==> src/rtl/relogio_contador.sv <==
// 24-hour HH:MM:SS timekeeping core: divides clk_100MHz to a 1 Hz tick, with
// pause hold and a single-cycle load from the adjust controller.
module relogio_contador #(
  parameter int unsigned TICKS_PER_SEC = 100_000_000,
  parameter int unsigned CNT_W         = 27
) (
  input  logic       clk_100MHz,
  input  logic       rst,
  input  logic       pause,
  input  logic       load,
  input  logic [5:0] segundos_load,
  input  logic [5:0] minutos_load,
  input  logic [5:0] horas_load,
  output logic [5:0] segundos,
  output logic [5:0] minutos,
  output logic [5:0] horas,
  output logic       tick_1hz,
  output logic       virada_dia
);

  localparam logic [CNT_W-1:0] PrescMax = CNT_W'(TICKS_PER_SEC - 1);

  logic [CNT_W-1:0] presc_q, presc_d;
  logic [5:0]       seg_q, seg_d;
  logic [5:0]       min_q, min_d;
  logic [5:0]       hr_q, hr_d;
  logic             tick_q, tick_d;
  logic             vir_q, vir_d;

  always_comb begin
    presc_d = presc_q;
    seg_d   = seg_q;
    min_d   = min_q;
    hr_d    = hr_q;
    tick_d  = 1'b0;
    vir_d   = 1'b0;
    if (load) begin
      // Out-of-range fields are forced to zero independently of each other.
      presc_d = '0;
      seg_d   = (segundos_load > 6'd59) ? 6'd0 : segundos_load;
      min_d   = (minutos_load > 6'd59) ? 6'd0 : minutos_load;
      hr_d    = (horas_load > 6'd23) ? 6'd0 : horas_load;
    end else if (!pause) begin
      if (presc_q == PrescMax) begin
        presc_d = '0;
        tick_d  = 1'b1;
        if (seg_q < 6'd59) begin
          seg_d = seg_q + 6'd1;
        end else begin
          seg_d = 6'd0;
          if (min_q < 6'd59) begin
            min_d = min_q + 6'd1;
          end else begin
            min_d = 6'd0;
            if (hr_q < 6'd23) begin
              hr_d = hr_q + 6'd1;
            end else begin
              hr_d  = 6'd0;
              vir_d = 1'b1;
            end
          end
        end
      end else begin
        presc_d = presc_q + 1'b1;
      end
    end
  end

  always_ff @(posedge clk_100MHz) begin
    if (rst) begin
      presc_q <= '0;
      seg_q   <= 6'd0;
      min_q   <= 6'd0;
      hr_q    <= 6'd0;
      tick_q  <= 1'b0;
      vir_q   <= 1'b0;
    end else begin
      presc_q <= presc_d;
      seg_q   <= seg_d;
      min_q   <= min_d;
      hr_q    <= hr_d;
      tick_q  <= tick_d;
      vir_q   <= vir_d;
    end
  end

  assign segundos   = seg_q;
  assign minutos    = min_q;
  assign horas      = hr_q;
  assign tick_1hz   = tick_q;
  assign virada_dia = vir_q;

endmodule

==> config.mk <==
export PLATFORM = asap7
export DESIGN_NAME = relogio_contador
export DESIGN_NICKNAME = d
export VERILOG_FILES = /design/src/rtl/relogio_contador.sv
export SDC_FILE = /design/constraint.sdc
export NUM_CORES = 1
export LEC_CHECK = 0
export BUFFER_PORTS_ARGS = -buffer_cell BUFx2_ASAP7_75t_R
export CORE_MARGIN = 3
export CORE_UTILIZATION = 45
export CORNER = TC
export CTS_BUF_LIST = BUFx4_ASAP7_75t_R BUFx8_ASAP7_75t_R
export CTS_CLUSTER_DIAMETER = 5
export DETAILED_ROUTE_END_ITERATION = 6
export GPL_ROUTABILITY_DRIVEN = 0
export PLACE_DENSITY = 0.67
export SETUP_SLACK_MARGIN = 30.0
export SYNTH_ARGS = -nofsm -noshare
export SYNTH_HDL_FRONTEND = slang
export SYNTH_SLANG_ARGS = --single-unit
export TNS_END_PERCENT = 10
==> constraint.sdc <==
# times in ps, capacitances in fF
create_clock -name clk_100MHz -period 372 [get_ports clk_100MHz]
set_clock_uncertainty 15 [all_clocks]
set_input_delay 37.2 -clock clk_100MHz [delete_from_list [all_inputs] [get_ports clk_100MHz]]
set_output_delay 37.2 -clock clk_100MHz [all_outputs]
set_load 5 [all_outputs]
==> summary.txt, run 1 <==
Synthesis warning total: 1
M2 track demand over resource: 9.615%
WL M2: 329 microns
Top Usage Layer GRT: M2
Maximum clock rate: 2.990 GHz
Post-synthesis async set-or-reset flop share: 0%
Slowest-stage cell, CP: DFFHQNx1
Post-synthesis sequential area ratio: 38.21%
Slew Limit Fails: 0
DR iter-0 viols: 51
Largest family of logic cells by synthesized area: simple AND/OR/NAND/NOR gates
Overall global routing resource usage: 3.956%
Vias in the first global route: 2400
Multi-input logic area: 19.65 sq um
DR pass1 iterations: 3
Synthesized flop and latch total: 46
Die area: 220.0 sq um
Register area: 13.41 sq um
Worst hold path cell count: 3
Mapped Cells: 266
Post-route cell area: 40.36 sq um
Worst-Skew Late Latency: 58 ps
Adder-cell share of the synthesized area: 0%
Worst flop-to-flop path startpoint: presc_q[0]
Pre-CTS setup slack: 35.94 ps
Crit-path cells: OR5x1, BUFx3, NOR3x1, AO31x2, NAND2x1, OA211x2
Post-synthesis xor/xnor area fraction: 5.025%
Yosys cell types: 31
Die X: 14.83 microns
Cell taking the most area after synthesis: DFFHQNx1
Largest stage delay on the critical path: 67 ps
CTS Buf Count: 5
Compound-Gate Fraction of Synth Area: 21.39%
Final WS setup: 37.55 ps
Max-cap viol count: 0
Final setup vio count: 0
CTS clk-pin slew, worst paths: 28 ps
Worst Hold Class: input port to flip-flop
Crit path kind: flip-flop to flip-flop
Final Cycle Share: 89.91%
Setup repair after global routing missed its margin: yes
Setup TNS: 0 ps
R2r setup slk: 38 ps
Top cell family by delay on the critical path: simple AND/OR/NAND/NOR gates
WL final: 731 microns
Most common cell in the netlist: DFFHQNx1
Slew HR: 69.39%
Peak VDD IR: 2.280 mV
WL per Instance: 1.955 microns
Reg2reg path depth: 6
CTS root buf: BUFx4
Req. time, crit path: 410 ps
Clock sink count: 46
# IOs: 42
Grt ovf: 0
Max Buffers Root-to-Sink: 2
Fin util: 54.78%
# rows: 31
Final #Nets: 333
Starting utilization of the core area: 47.66%
Largest net degree at the start of global routing: 24
Synth top area share: 38.21%
M3 Use GR: 6.691%
Post-CTS Setup Bufs: 0
Maximum fanout along the worst path: 23
Mapped Area: 35.11 sq um
Via count: 2513
Critical Path End Type: flip-flop
Leakage: 0.03417 uW
Outcome: completed
Antenna viol nets, final: 0
I/O Buffers: 40
Area Growth Syn to Fin: 14.95%
CTS H-Tree Depth: 2
DP Wirelength: 562.7 microns
Reg-to-Reg End: minutos[2]
Via-per-instance ratio: 6.719
HP Start: rst
Syn avg cell area: 0.1320 sq um
Syn_nets: 288
Core Region: 73.67 sq um
Fillers: 410
Area contributors post-synth: DFFHQNx1 38%, NAND2x1 5.2%, AND3x1 4.7%
Layout cell share with drive strength beyond 1: 34.62%
CTS tree: done
Simple-Gate Fraction of Synth Area: 29.53%
M4 wire len: 46 microns
Final hold violation count: 0
WHS Endpoint: horas[4]
Worst EP arrival: 373 ps
ANT cells: 0
Worst setup SP type: flip-flop
GR M4 Demand/Resource: 1.415%
CP Buf/Inv Count: 1
Min cycle time layout: 334.5 ps
Die height: 14.83 microns
Synth cell count leaders: 46 x DFFHQNx1, 26 x INVx1, 21 x NAND2x1
DRC Markers: 0
DR WL M3: 311 microns
Slew @ Worst Pin: 97.95 ps
Global-route wire length before repair: 1173 microns
Post-DP Area: 39.22 sq um
Most used flip-flop cell after synthesis: DFFHQNx1
PwrDens: 6767 mW/mm^2
## worst max-delay path by stage
stage	slack [ps]	to	depth (start not counted)	startpoint
finish	38	minutos[2]	6	presc_q[0]
global route	27	minutos[2]	6	presc_q[0]
CTS	36	presc_q[16]	6	presc_q[4]
detailed placement	36	presc_q[16]	6	presc_q[4]
global placement	40	presc_q[16]	6	presc_q[4]
floorplan	38	presc_q[23]	7	presc_q[0]
## what timing repair did
item / CTS / global route
hold buffers: 5 / 0
resized for setup: 0 / 1
endpoints found under the setup margin: 0 / 3
endpoints found under the hold margin: 5 / 0
## final cells by class
class / instances / area share (%)
tie: 1 / 0.1084
tap: 62 / 4.480
inverter: 26 / 2.818
timing repair buffer: 48 / 8.779
multi-input combinational: 183 / 48.70
sequential: 46 / 33.24
clock inverter: 3 / 0.6142
clock buffer: 5 / 1.264
## stage by stage
stage	std cells	total power (uW)	hold WS, ps
5_1_grt	374	282.2	2.209
6_report	374	273.1	1.112
4_1_cts	374	275.1	1.500
3_5_place_dp	361	200.0	50.63
2_1_floorplan	266	189.4	33.48
3_3_place_gp	361	200.0	50.69
## power breakdown
group	switching, uW	internal, uW
Sequential	3.99	149
Combinational	23.0	17.9
Clock	50.3	28.4
Total	77.2	196
## sequential cells by signal, summed over array words and instances, names as in the netlist
| name | flops |
|---|---|
| presc_q | 27 |
| minutos | 6 |
| segundos | 6 |
| horas | 5 |
| tick_1hz | 1 |
| virada_dia | 1 |
## layer usage
metal,vias up,share of wire [%]
M4,29,6.3
M5,0,5.9
M3,110,43
M6,0,0
M7,-,0
M2,1330,45
M1,1044,-
## worst min-delay path, stage by stage
cell	delay, ps
BUFx2	13
BUFx2	26
AOI211x1	13
## logic make-up after synthesis
logic type                count (synthesis)
and+or+nand+nor                         112
AOI/OAI and AO/OA                        60
DFF                                      46
buffers and inverters                    36
xor gates and xnor gates                 11
other                                     1
## placed cells by master, fill, tap and decap left out, types with 2 or more instances in the layout
cell	Yosys	final
AO32x1	11	11
AOI221x1	6	6
AO21x1	11	11
BUFx2	8	45
AND3x1	19	19
XNOR2x2	4	4
AND4x1	5	5
OR3x1	19	19
OR2x2	9	9
INVx3	0	2
BUFx3	0	3
DFFHQNx1	46	46
BUFx4	0	5
AOI211x1	2	2
OR4x1	8	8
XOR2x2	7	7
AND5x1	2	2
OA211x2	11	11
OA21x2	6	6
AND2x2	11	11
NOR3x1	2	2
OAI21x1	9	9
OR5x1	3	2
INVx1	26	26
NAND2x1	21	21
NOR2x1	11	11
Power figures use the tool's default switching activity.
==> inputs of run 2 (changes only) <==
Clock period 372 ps to 370 ps, I/O delays scaled along.
==> run 2 against run 1 <==
  * Global-route usage is essentially flat
  * Sequential share of layout area shrank 0.24 points
  * Sequential power is essentially flat
  * Non-clock buffer count is the same
  * Critical path depth is the same
  * Wire length grew 3.8%
  * Maximum frequency grew 0.12%
  * Cell count grew 0.27%
  * Clock power grew 6.5%
  * Flip-flop and latch count is the same
  * Power grew 2.4%
  * Hold slack gained 0.83 ps
  * Critical endpoint is now presc_q[16]
  * Largest power group unchanged
  * Highest routed layer unchanged
==> summary.txt, run 2 (synthesized netlist as in run 1, its figures left out) <==
Final hold violation count: 0 (unchanged)
Clock power frac: 30.0% (was 28.8%)
Max reg flops: 27 (unchanged)
# IOs: 42 (unchanged)
Worst-Skew Late Latency: 59 ps (was 58 ps)
Final Cycle Share: 90.29% (was 89.91%)
Slew HR: 72.25% (was 69.39%)
Via count: 2566 (was 2513)
Reg with most FFs: presc_q (unchanged)
Leading cell type in the layout, fill and taps excluded: DFFHQNx1 (unchanged)
DR pass1 iterations: 4 (was 3)
Vias in the first global route: 2359 (was 2400)
Seq pwr share: 55.1% (was 56.2%)
Slew @ Worst Pin: 88.82 ps (was 97.95 ps)
Area Growth Syn to Fin: 15.78% (was 14.95%)
ANT cells: 0 (unchanged)
Most frequent cells in the layout: 46 x DFFHQNx1, 45 x BUFx2, 26 x INVx1 (unchanged)
Die area: 220.0 sq um (unchanged)
Outcome: completed (unchanged)
Crit path kind: flip-flop to flip-flop (unchanged)
Core Region: 73.67 sq um (unchanged)
Switching Share: 29.17% (was 28.29%)
Critical Path End Type: flip-flop (unchanged)
CTS H-Tree Depth: 2 (unchanged)
Antenna viol nets, final: 0 (unchanged)
Largest stage delay on the critical path: 75 ps (was 67 ps)
CTS Buf Count: 5 (unchanged)
Starting utilization of the core area: 47.66% (unchanged)
I/O Buffers: 40 (unchanged)
Clock sink count: 46 (unchanged)
Maximum clock rate: 2.994 GHz (was 2.990 GHz)
Post-CTS Setup Bufs: 0 (unchanged)
Final setup vio count: 0 (unchanged)
Max-cap viol count: 0 (unchanged)
Worst Hold Class: input port to flip-flop (unchanged)
CTS clk-pin slew, worst paths: 29 ps (was 28 ps)
Peak VDD IR: 2.243 mV (was 2.280 mV)
Via-per-instance ratio: 6.843 (was 6.719)
CTS root buf: BUFx4 (unchanged)
Overall global routing resource usage: 3.974% (was 3.956%)
Die height: 14.83 microns (unchanged)
PwrDens: 6881 mW/mm^2 (was 6767 mW/mm^2)
Req. time, crit path: 403 ps (was 410 ps)
DRC Markers: 0 (unchanged)
Grt ovf: 0 (unchanged)
Final #Nets: 334 (was 333)
Setup TNS: 0 ps (unchanged)
Max Buffers Root-to-Sink: 2 (unchanged)
Fin util: 55.18% (was 54.78%)
Crit-path cells: OR4x1, OR5x2, BUFx3, OR3x1, NAND2x1, OA211x2 (was OR5x1, BUFx3, NOR3x1, AO31x2, NAND2x1, OA211x2)
Sw power: 81.60 uW (was 77.25 uW)
Fillers: 403 (was 410)
P_int: 198.1 uW (was 195.8 uW)
Slowest-stage cell, CP: OR5x2 (was DFFHQNx1)
DP Wirelength: 563.6 microns (was 562.7 microns)
DR iter-0 viols: 69 (was 51)
Finished Layout Cells: 375 (was 374)
CTS tree: done (unchanged)
Largest net degree at the start of global routing: 24 (unchanged)
Worst EP arrival: 367 ps (was 373 ps)
Worst setup SP type: flip-flop (unchanged)
Layout cell share with drive strength beyond 1: 34.82% (was 34.62%)
Dpl cells: 361 (unchanged)
Logic pwr share: 14.9% (was 15.0%)
# rows: 31 (unchanged)
Min cycle time layout: 334.1 ps (was 334.5 ps)
Setup repair after global routing missed its margin: yes (unchanged)
Slew Limit Fails: 0 (unchanged)
WL per Instance: 2.024 microns (was 1.955 microns)
WL final: 759 microns (was 731 microns)
Die X: 14.83 microns (unchanged)
Leakage: 0.03437 uW (was 0.03417 uW)
Maximum fanout along the worst path: 8 (was 23)
Global-route wire length before repair: 1179 microns (was 1173 microns)
## run 2: layer usage
layer / vias up / share of wire, % / GRT usage (%) / wire (microns)
M5: 0 / 5.0 / 1.525 / 38
M7: - / 0 / 0 / 0
M2: 1347 / 41 / 9.462 / 309
M4: 30 / 8.8 / 1.659 / 67
M3: 140 / 45 / 6.783 / 343
M1: 1049 / - / - / -
M6: 0 / 0 / 0 / 0
## run 2: stage by stage
step           cell area, sq um  hold WS [ps]  setup WS, ps  power [uW]
2_1_floorplan             35.11         33.28         36.15       190.4
4_1_cts                   40.40        0.7414         31.76       281.2
3_3_place_gp              39.22         50.70         37.64       201.1
6_report                  40.65         1.941         35.94       279.7
5_1_grt                   40.65         1.313         27.49       288.3
3_5_place_dp              39.22         50.99         34.68       201.2
## run 2: repair_timing
item | 4_1_cts | 5_1_grt
resized for setup | 0 | 1
hold endpoints to repair | 5 | 0
hold buffers | 5 | 0
setup endpoints to repair | 0 | 7
## run 2: worst paths after layout
check | startpoint | to | slack, ps | depth (start not counted)
setup / recovery | presc_q[4] | presc_q[16] | 36 | 6
hold / removal | rst | horas[4] | 2 | 3
setup reg to reg | presc_q[4] | presc_q[16] | 36 | 6
hold reg to reg | presc_q[3] | presc_q[3] | 50 | 2
## run 2: cell type report
class	instances	area (sq um)	share of cell area, %
Clock buffer	5	0.5103	1.255
Inverter	26	1.137	2.798
Sequential cell	46	13.41	33.00
Tie cell	1	0.04374	0.1076
Timing Repair Buffer	48	3.543	8.716
Clock inverter	3	0.3062	0.7532
Tap cell	62	1.808	4.448
Multi-Input combinational cell	184	19.89	48.92
## run 2: power by group through the flow
stage	Combinational, uW	Sequential (uW)	Clock, uW
after floorplan	30.3	160	0
after global placement	40.5	161	0
after detailed placement	40.6	161	0
after CTS	41.6	154	85.4
after global routing	44.0	154	89.8
final	41.7	154	83.8
## run 2: worst max-delay path, delay by kind of cell, from the launching register on
family,cells,cell delay [ps]
simple gates,4,177
flops,1,69
buf+inv,1,33
compound gates,1,27
==> inputs of run 3 (changes only) <==
Settings changed: CORE_ASPECT_RATIO set to 1.1, CORE_UTILIZATION 45 to 35, GPL_ROUTABILITY_DRIVEN 0 to unset, PLACE_DENSITY 0.67 to unset.
==> run 3 against run 2 <==
  * Flip-flop and latch count did not move
  * Combinational power fell by 1%
  * Critical path depth did not move
  * Cell count rose by 3.7%
  * Register-to-register slack improved by 5 ps
  * Sequential power barely moved
  * Count of clock-buffer cells in the layout rose by 2
  * Die area rose by 17%
  * Worst setup slack improved by 5.2 ps
  * Wire length fell by 0.79%
==> summary.txt, run 3 (synthesized netlist as in run 1, its figures left out) <==
Vias in the first global route: 2387 (was 2359)
Final WS setup: 41.10 ps (was 35.94 ps)
Slew Limit Fails: 0 (unchanged)
Starting utilization of the core area: 36.01% (was 47.66%)
Reg2reg path depth: 6 (unchanged)
Worst EP arrival: 359 ps (was 367 ps)
Critical Path End Type: flip-flop (unchanged)
Fillers: 508 (was 403)
Crit-path cells: OR4x1, OR5x2, BUFx3, OR3x1, NAND2x1, OA211x2 (unchanged)
CTS Buf Count: 5 (unchanged)
Worst-Skew Late Latency: 56 ps (was 59 ps)
Largest net degree at the start of global routing: 24 (unchanged)
# IOs: 42 (unchanged)
CTS H-Tree Depth: 2 (unchanged)
DR iter-0 viols: 52 (was 69)
DR pass1 iterations: 3 (was 4)
Worst Hold Class: input port to flip-flop (unchanged)
I/O Buffers: 40 (unchanged)
Multi-input logic area: 19.65 sq um (was 19.89 sq um)
Core Region: 97.51 sq um (was 73.67 sq um)
Die X: 15.55 microns (was 14.83 microns)
DRC Markers: 0 (unchanged)
Final Cycle Share: 88.89% (was 90.29%)
ANT cells: 0 (unchanged)
Largest stage delay on the critical path: 73 ps (was 75 ps)
Layout cell share with drive strength beyond 1: 34.82% (unchanged)
Leakage: 0.03455 uW (was 0.03437 uW)
WL final: 753 microns (was 759 microns)
Grt ovf: 0 (unchanged)
CP Buf/Inv Count: 1 (unchanged)
CTS root buf: BUFx4 (unchanged)
Die area: 256.6 sq um (was 220.0 sq um)
Slew HR: 70.28% (was 72.25%)
Register area: 13.41 sq um (unchanged)
Most frequent cells in the layout: 46 x DFFHQNx1, 45 x BUFx2, 26 x INVx1 (unchanged)
R2r setup slk: 41 ps (was 36 ps)
Reg-to-Reg End: presc_q[16] (unchanged)
Outcome: completed (unchanged)
Slowest-stage cell, CP: OR5x2 (unchanged)
HP Start: rst (unchanged)
Reg with most FFs: presc_q (unchanged)
Worst hold path cell count: 3 (unchanged)
Antenna viol nets, final: 0 (unchanged)
PwrDens: 6674 mW/mm^2 (was 6881 mW/mm^2)
Setup repair after global routing missed its margin: no (was yes)
Overall global routing resource usage: 3.497% (was 3.974%)
Crit path kind: flip-flop to flip-flop (unchanged)
Gpl congestion: 0.5417
Req. time, crit path: 400 ps (was 403 ps)
Slew @ Worst Pin: 95.11 ps (was 88.82 ps)
Worst flop-to-flop path startpoint: presc_q[4] (unchanged)
Final hold violation count: 0 (unchanged)
Via-per-instance ratio: 6.576 (was 6.843)
Global-route wire length before repair: 1189 microns (was 1179 microns)
Top cell family by delay on the critical path: simple AND/OR/NAND/NOR gates (unchanged)
CTS tree: done (unchanged)
Final #Nets: 335 (was 334)
Die height: 16.50 microns (was 14.83 microns)
Max Buffers Root-to-Sink: 2 (unchanged)
Final setup vio count: 0 (unchanged)
Leading cell type in the layout, fill and taps excluded: DFFHQNx1 (unchanged)
DP Wirelength: 589.5 microns (was 563.6 microns)
Peak VDD IR: 2.310 mV (was 2.243 mV)
Setup TNS: 0 ps (unchanged)
Via count: 2558 (was 2566)
CTS clk-pin slew, worst paths: 24 ps (was 29 ps)
Max reg flops: 27 (unchanged)
Pre-CTS setup slack: 31.01 ps (was 34.68 ps)
Worst setup SP type: flip-flop (unchanged)
Maximum clock rate: 3.040 GHz (was 2.994 GHz)
# rows: 38 (was 31)
Area Growth Syn to Fin: 16.49% (was 15.78%)
Clock sink count: 46 (unchanged)
Max-cap viol count: 0 (unchanged)
Maximum fanout along the worst path: 7 (was 8)
WHS Endpoint: horas[4] (unchanged)
WL per Instance: 1.936 microns (was 2.024 microns)
Min cycle time layout: 328.9 ps (was 334.1 ps)
-- run 3: cell type report --
cell class | instances | share of cell area, %
multi-input cells | 183 | 48.06
inverters | 26 | 2.781
well taps | 76 | 5.419
flip-flops and latches | 46 | 32.80
tie cells | 1 | 0.1070
clock buffers | 7 | 1.747
repair buffers | 50 | 9.091
-- run 3: what timing repair did --
item / CTS / global route
hold buffers: 5 / 0
endpoints found under the hold margin: 5 / 0
setup buffers: 0 / 2
endpoints found under the setup margin: 0 / 1
gates resized for setup: 0 / 1
-- run 3: per-stage QoR --
stage | util [%] | hold slack, ps | instance area, sq um | power [uW] | cells
after detailed placement | 40.64 | 50.34 | 39.63 | 201.2 | 375
after floorplan | - | 33.28 | 35.11 | 190.4 | 266
after global routing | 41.94 | 5.036 | 40.90 | 282.2 | 389
after CTS | 41.75 | 5.820 | 40.71 | 275.7 | 387
after global placement | 40.64 | 51.12 | 39.63 | 201.2 | 375
final | 41.94 | 6.277 | 40.90 | 272.9 | 389
-- run 3: worst max path at each step --
stage                     from     endpoint  slack, ps  cells past startpoint
floorplan           presc_q[0]  presc_q[23]         36                      7
global placement    presc_q[4]  presc_q[16]         40                      6
detailed placement  presc_q[4]  presc_q[16]         31                      6
CTS                 presc_q[4]  presc_q[16]         33                      6
global route        presc_q[4]  presc_q[16]         32                      6
finish              presc_q[4]  presc_q[16]         41                      6
-- run 3: routing by layer --
metal	vias to the layer above	routed length [microns]	track usage (%)
M1	1047	-	-
M2	1368	341	8.496
M3	126	336	6.479
M4	17	50	1.027
M5	0	24	0.9109
M6	0	0	0
M7	-	0	0
-- run 3: where the power goes --
group	switching (uW)	total (uW)	internal (uW)	leakage [uW]
Sequential	3.96	154	150	0.0101
Combinational	23.2	41.2	18.0	0.0236
Clock	43.2	77.4	34.1	0.000836
Total	70.4	273	203	0.0345
-- run 3: worst min-delay path, stage by stage --
cell	delay [ps]
BUFx2	13
BUFx2	27
AOI211x1	14
